### src/rtl/hwag_out_bank.sv
// Angle-window output bank: per-channel shadow/active window pairs committed at angle wrap,
// with registered, optionally paired (wasted-spark) channel outputs.
module hwag_out_bank #(
  parameter int unsigned CH        = 4,
  parameter int unsigned AW        = 24,
  parameter int unsigned ANGLE_TOP = 7679
) (
  input  logic                  clk,
  input  logic                  rst,
  input  logic [AW-1:0]         angle,
  input  logic                  angle_valid,
  input  logic                  phased,
  input  logic [CH-1:0]         ch_en,
  input  logic                  wr_en,
  input  logic [$clog2(CH)-1:0] wr_ch,
  input  logic [AW-1:0]         wr_set,
  input  logic [AW-1:0]         wr_reset,
  output logic [CH-1:0]         pend,
  output logic [CH-1:0]         out
);

  localparam int unsigned CW   = $clog2(CH);
  localparam int unsigned HALF = CH / 2;

  // Elaboration-time parameter sanity checks
  generate
    if ((CH < 2) || ((CH % 2) != 0)) begin : g_bad_ch
      $error("hwag_out_bank: CH must be even and >= 2");
    end
    if (64'(ANGLE_TOP) >= (64'd1 << AW)) begin : g_bad_top
      $error("hwag_out_bank: ANGLE_TOP does not fit in AW bits");
    end
  endgenerate

  logic [AW-1:0] angle_d;
  logic [AW-1:0] sh_set    [CH];
  logic [AW-1:0] sh_reset  [CH];
  logic [AW-1:0] ac_set    [CH];
  logic [AW-1:0] ac_reset  [CH];
  logic [AW-1:0] eff_set   [CH];
  logic [AW-1:0] eff_reset [CH];
  logic [CH-1:0] win_c;
  logic [CH-1:0] out_nxt;
  logic [CH-1:0] wr_hit;
  logic          wr_ok;
  logic          commit;

  // Wrap or loss of sync commits every pending shadow
  assign commit = ~angle_valid | (angle < angle_d);

  // Out-of-range channel indices only exist when CH is not a power of two
  generate
    if ((1 << CW) > CH) begin : g_rng
      assign wr_ok = wr_en & (wr_ch < CW'(CH));
    end else begin : g_full
      assign wr_ok = wr_en;
    end
  endgenerate

  assign wr_hit = wr_ok ? (CH'(1) << wr_ch) : '0;

  generate
    for (genvar i = 0; i < CH; i++) begin : g_ch
      localparam int unsigned P = (i < HALF) ? (i + HALF) : (i - HALF);

      // Windows committed this cycle already apply to this cycle's angle
      assign eff_set[i]   = (commit & pend[i]) ? sh_set[i]   : ac_set[i];
      assign eff_reset[i] = (commit & pend[i]) ? sh_reset[i] : ac_reset[i];

      assign win_c[i] = (eff_set[i] < eff_reset[i]) ? ((angle >= eff_set[i]) && (angle < eff_reset[i])) :
                        (eff_set[i] > eff_reset[i]) ? ((angle >= eff_set[i]) || (angle < eff_reset[i])) :
                        1'b0;

      assign out_nxt[i] = angle_valid & ch_en[i] & (phased ? win_c[i] : (win_c[i] | win_c[P]));
    end
  endgenerate

  // State: angle history, pending flags, shadow/active windows, outputs
  always_ff @(posedge clk or negedge rst) begin
    if (!rst) begin
      angle_d <= '0;
      pend    <= '0;
      out     <= '0;
      for (int i = 0; i < CH; i++) begin
        sh_set[i]   <= '0;
        sh_reset[i] <= '0;
        ac_set[i]   <= '0;
        ac_reset[i] <= '0;
      end
    end else begin
      angle_d <= angle;
      out     <= out_nxt;
      pend    <= (commit ? '0 : pend) | wr_hit;
      for (int i = 0; i < CH; i++) begin
        ac_set[i]   <= eff_set[i];
        ac_reset[i] <= eff_reset[i];
        if (wr_hit[i]) begin
          sh_set[i]   <= wr_set;
          sh_reset[i] <= wr_reset;
        end
      end
    end
  end

endmodule

### config.mk
export PLATFORM = asap7
export DESIGN_NAME = hwag_out_bank
export DESIGN_NICKNAME = d
export VERILOG_FILES = /design/src/rtl/hwag_out_bank.sv
export SDC_FILE = /design/constraint.sdc
export NUM_CORES = 1
export LEC_CHECK = 0
export ABC_AREA = 0
export BUFFER_PORTS_ARGS = -buffer_cell BUFx4_ASAP7_75t_R
export CAP_MARGIN = 5
export CORE_ASPECT_RATIO = 1.1
export CORE_UTILIZATION = 46
export CORNER = BC
export DETAILED_ROUTE_END_ITERATION = 12
export PLACE_DENSITY_LB_ADDON = 0.3
export SYNTH_ARGS = -nofsm -noshare
export SYNTH_HDL_FRONTEND = slang
export SYNTH_SLANG_ARGS = --single-unit
### constraint.sdc
# times in ps, capacitances in fF
create_clock -name clk -period 539 [get_ports clk]
set_input_delay 26.95 -clock clk [delete_from_list [all_inputs] [get_ports clk]]
set_output_delay 26.95 -clock clk [all_outputs]
set_load 3 [all_outputs]
==> results of run 1 <==
[per-layer routing]
metal	track usage (%)	up-vias	part of all wire, %
M7	0.0789	-	0.063
M6	0	2	0.063
M5	1.96	8	2.2
M4	3.35	187	14
M3	29.6	2463	53
M2	29.2	17400	32
M1	-	10800	-
[cell usage after synthesis, drive strengths merged, types with 53 or more instances]
master / count
OA21: 132
AOI21: 53
DFFASRHQN: 416
BUF: 190
AND2: 114
XNOR2: 115
NAND2: 81
OAI21: 70
NOR2: 193
AND3: 125
MAJ: 113
OA211: 61
OR3: 96
INV: 292
AO21: 335
AND4: 76
[worst max-delay path by stage]
stage | to | depth (start not counted) | slack (ps)
after floorplan | out[1] | 16 | 105
after global placement | out[2] | 17 | 51
after detailed placement | out[3] | 17 | 43
after CTS | out[3] | 17 | 33
after global routing | out[1] | 18 | 16
final | out[1] | 18 | 19
[layout by cell type (no fill, tap or decap), types with 10 or more instances in the layout]
master       Yosys  routed
DFFASRHQNx1    416     416
TIEHIx1          1     416
AO21x1         333     333
INVx1          285     284
BUFx2          150     249
NOR2x1         193     193
OA21x2         132     132
AND3x1         125     121
XNOR2x2        115     115
MAJx2          113     113
AND2x2         110     110
OR3x1           96      96
BUFx4            0      89
NAND2x1         80      80
AND4x1          76      76
OAI21x1         70      70
OA211x2         61      61
AOI21x1         53      53
OR2x2           50      50
AO221x1         50      50
BUFx3           23      45
XOR2x2          35      35
AND5x1          32      32
OR4x1           31      31
AO22x1          26      26
AOI22x1         23      23
BUFx16f          0      21
NAND3x1         18      18
OA22x2          13      13
OR5x1           12      12
BUFx6f          10      12
AOI221x1        10      10
AOI211x1        10      10
[flip-flops by register name, indices dropped and copies added (netlist names)]
name and cells:
sh_reset 96, pend 4, sh_set 96, ac_set 96, angle_d 24, ac_reset 96
out 4
[layout make-up]
class                           count  area, µm²  area share, %
Sequential cell                   416        158           35.1
Inverter                          292       12.9           2.87
Timing Repair Buffer              392       33.1           7.35
Clock inverter                      6      0.569          0.126
Multi-Input combinational cell   1934        211           46.8
Tie cell                          416       18.2           4.05
Clock buffer                       34       8.53           1.90
Tap cell                          283       8.25           1.84
[power by group]
group | switching, W | internal [W] | total [W]
Sequential | 0.000207 | 0.00138 | 0.00159
Combinational | 0.00108 | 0.00114 | 0.00222
Clock | 0.000428 | 0.000449 | 0.000877
[metrics by stage]
stage | cell area, µm² | hold slack (ps) | util [%] | worst slack, ps
after floorplan | 415 | 10.0 | - | 105
after global placement | 422 | 42.2 | 49.6 | 50.8
after detailed placement | 422 | 42.3 | 49.6 | 43.5
after CTS | 449 | 0.239 | 52.7 | 33.0
after global routing | 450 | 0.773 | 52.8 | 15.8
final | 450 | 3.97 | 52.8 | 18.9
[cell families (layout without fill, tap and decap cells)]
group,after synthesis,count (layout),share of synthesized area (%)
xor+xnor,152,152,6.15
fa+ha+maj,113,113,3.74
simple gates,835,835,19.7
compound gates,834,834,23.5
other cells,1,416,0.0110
flops,416,416,39.8
buf+inv,482,724,7.16
[critical path, delay by kind of cell (launching register included)]
| family | cells | cell delay (ps) |
|---|---|---|
| flops | 1 | 48 |
| xor+xnor | 2 | 55 |
| buf+inv | 4 | 79 |
| compound gates | 8 | 189 |
| simple gates | 4 | 101 |
[timing repair]
action                                  4_1_cts  5_1_grt
hold buffers                                243        1
endpoints found under the setup margin        0        0
hold endpoints to repair                    359       17
==> metrics.cfg, run 1 <==
[run_status]
status = finished clean

[drt]
m3_length_mm = 5.87
ant_nets = 0
drt-initial-drc-count = 862
vias = 30800
via_per_inst = 8.16
drt-total-wl_mm = 11.2
m4RoutedLength_mm = 1.52
post-route-drc-count = 0
wl_m2_mm = 3.52
wl_per_cell_um = 2.96
firstDrtPassIters = 4

[critical_path]
endpoint_kind = flop
timing.rr.end = out[1]
startpoint_type = flop
r2r-start = angle_d[23]
path_cells = XOR2x2 > AND4x1 > AND3x1 > OA21x2 > OA31x2 > BUFx6f > BUFx6f > OA21x2 > AO21x1 > INVx2 > XNOR2x2 > AND4x1 > OA211x2 > OA211x2 > OA21x2 > AND2x2 > AO221x1 > BUFx2
startpoint = angle_d[23]
critPathMaxStageDelay_ps = 48
crit_arrival_ps = 576
critPathMaxFanout = 33
rrSetupSlack_ps = 19
rr_worst_depth = 18
crit_type = flop to flop
required_ps = 595
cp_slowest_cell = DFFASRHQNx1
crit_top_cell = OA21x2

[yosys]
synth_area_um2 = 397
synth-seq-cells = 416
synthFlopType = DFFASRHQNx1
ys_seq_area_share_pct = 39.8
synth_top_cell_by_area = DFFASRHQNx1
synth.distinct_cells = 49
ys_top_cells_by_area = DFFASRHQNx1 40%, AO21x1 7.3%, XNOR2x2 4.7%, NOR2x1 4.3%, MAJx2 3.7%
netlist_instances = 2833
avgSynthCellArea_um2 = 0.140
synth_top_area_share_pct = 39.8
synthArstFlopShare_pct = 100
ys.warnings.count = 1

[power]
total_power_w = 0.00468
powerDensity_nw_per_um2 = 10400
leakage_nw = 236
irDropWorstVdd_uv = 4240

[hold_path]
min_to = angle_d[20]
hold_class = input port to flop
hold_start = angle[20]
hold_depth = 4

[sta]
max_slew.worst_pin.slew_ps = 233
drv_slew = 0
rsz0062_at_grt = false
layout_min_cycle_time_ps = 520
fmax_ghz = 1.92
period_share_pct = 96.5
fin_skew_ps = 10.4
max-slew-margin-rel_pct = 27.3
fin_tns_setup_ps = 0
hold_viol = 0
setup_viol = 0

[global_routing]
overflow = 0
grt_use_total_pct = 13.3
grt_start_max_net_pins = 120
grt_pass1_vias = 27300
grt_pass1_wl_mm = 16.2

[clock_network]
cts_resized = 0
insertion_delay_ps = 78
cts_root_buffer = BUFx8
clock_path_buffers = 3
cts_buffers = 23
cts_tree = done
path_clk_slew_ps = 17
cts_sinks = 416
cts_setup_buffers = 0
htree_num_levels = 1

[cells_and_area]
fin_cells = 3773
syn2layout_area_growth_pct = 13.4
drive_gt1_share_pct = 32.0
final_nets = 3558
antennaDiodeCount = 0
fillCellCount = 4298

[floorplan]
fp.dieH_um = 32.8
die-area_um2 = 984
core-area_um2 = 852
ioPinCount = 91
rows = 113
die_x_um = 30.0
start_util_pct = 46.6

[placed_design]
hpwl_mm = 7.97
dpl.cell_count = 3488
routabilityCongestion = 0.629
portBuffers = 90

[job]
maxCapViolCount = 0

Note: power is estimated with default switching activity, not from simulation.
==> inputs of run 2 (changes only) <==
- REMOVE_ABC_BUFFERS: not set -> 1
==> run 2 against run 1 <==
Effect of this change: the run now ends with setup timing unresolved; flip-flop and latch count unchanged; non-clock buffer count increased by 22; sequential power about the same; final area increased by 0.62%; clock power increased by 7.2%; critical path depth decreased by 2; combinational power about the same; wire length decreased by 1.4%; hold slack got worse by 2.4 ps; sequential share of layout area decreased by 0.22 points; first-iteration DRC count decreased by 11%; total power increased by 1.7%.
==> metrics.cfg, run 2 (synthesized netlist as in run 1, its figures left out) <==
[global_routing]
grt_use_total_pct = 13.1
grt_pass1_vias = 27400
overflow = 0
grt_pass1_wl_mm = 16.1
grt_start_max_net_pins = 87

[run_status]
violations = setup timing
status = finished with violations

[floorplan]
die_x_um = 30.0
ioPinCount = 91
start_util_pct = 46.6
rows = 113
fp.dieH_um = 32.8
die-area_um2 = 984
core-area_um2 = 852

[sta]
fin_skew_ps = 8.89
period_share_pct = 100
layout_min_cycle_time_ps = 540
drv_slew = 0
hold_viol = 0
fmax_ghz = 1.85
max-slew-margin-rel_pct = 20.5
setup_ws_ps = -0.702
max_slew.worst_pin.slew_ps = 254
setup_viol = 1
rsz0062_at_grt = false

[drt]
wl_per_cell_um = 2.90
vias = 31000
firstDrtPassIters = 4
via_per_inst = 8.15
drt-total-wl_mm = 11.0
ant_nets = 0
drt-initial-drc-count = 764
post-route-drc-count = 0

[cells_and_area]
syn2layout_area_growth_pct = 14.1
stdcell_area_um2 = 453
antennaDiodeCount = 0
final_cell_mix = 416 x DFFASRHQNx1, 416 x TIEHIx1, 333 x AO21x1
final_nets = 3581
drive_gt1_share_pct = 32.5
post-route-util_pct = 53.1

[clock_network]
insertion_delay_ps = 77
cts_buffers = 24
cts_setup_buffers = 0
cts_root_buffer = BUFx8
htree_num_levels = 1
clock_path_buffers = 3
cts_sinks = 416
postCtsHoldBufs = 274
cts_tree = done
path_clk_slew_ps = 16

[placed_design]
placedInstanceArea_um2 = 422
dp_slack_ps = 37.8
portBuffers = 90
hpwl_mm = 7.85
routabilityCongestion = 0.628

[power]
leakage_nw = 237
irDropWorstVdd_uv = 3460
powerDensity_nw_per_um2 = 10500
total_power_w = 0.00476

[job]
maxCapViolCount = 0

[critical_path]
critPathMaxFanout = 56
endpoint_kind = flop
startpoint_type = flop
crit_arrival_ps = 601
crit_type = flop to flop
required_ps = 600

[hold_path]
hold_class = input port to flop

run 2: cell count changes in the layout (fill, tap and decap cells not counted), sizes merged:
cell	before	now
BUF	426	446
INV	298	303
CKINVDC	0	1
run 2: through the flow:
stage,std cells,hold slack [ps],TNS (ps)
2_1_floorplan,3058,10.0,-434
3_3_place_gp,3480,42.4,0
3_5_place_dp,3480,41.9,0
4_1_cts,3798,0.270,0
5_1_grt,3799,0.390,0
6_report,3799,1.57,-0.702
run 2: layer usage:
metal / vias to the layer above / routed length, µm / track usage (%)
M6: 0 / 0 / 0
M1: 10800 / - / -
M4: 214 / 1380 / 2.93
M7: - / 0 / 0
M2: 17600 / 3570 / 29.2
M5: 0 / 374 / 3.03
M3: 2371 / 5700 / 28.5
run 2: worst max-delay path, cell delays in order (launching register included):
cell and delay, ps:
DFFASRHQNx1 48, XOR2x2 30, AND4x1 35, AND3x1 28
OAI21x1 24, AO31x2 33, BUFx6f 24, BUFx3 42
AND3x1 18, AO21x1 31, XOR2x2 33, AND5x1 37
AO211x2 26, OA21x2 16, MAJx2 18, AO221x1 21
BUFx2 13
run 2: layout make-up:
| type | instances | area, µm² |
|---|---|---|
| fillers | 4262 | 399 |
| multi-input cells | 1934 | 211 |
| flip-flops and latches | 416 | 158 |
| repair buffers | 414 | 34.6 |
| tie cells | 416 | 18.2 |
| inverters | 292 | 12.9 |
| clock buffers | 32 | 9.00 |
| well taps | 283 | 8.25 |
| clock inverters | 12 | 1.33 |
run 2: worst paths after layout:
path	start	endpoint	slack, ps	cells past startpoint
max in group asynchronous	rst	ac_reset[53]	438	5
worst max register to register	angle_d[23]	out[3]	-0.7	16
worst min-delay path	wr_set[14]	sh_set[86]	2	4
worst max-delay path	angle_d[23]	out[3]	-0.7	16
min in group asynchronous	rst	sh_set[19]	6	5
worst min register to register	ac_reset[23]	ac_reset[23]	44	1
run 2: power by group:
group / internal (W) / leakage, nW / switching (W)
Combinational: 0.00114 / 178 / 0.00109
Sequential: 0.00138 / 49.2 / 0.000204
Clock: 0.000489 / 9.83 / 0.000451
Total: 0.00301 / 237 / 0.00175
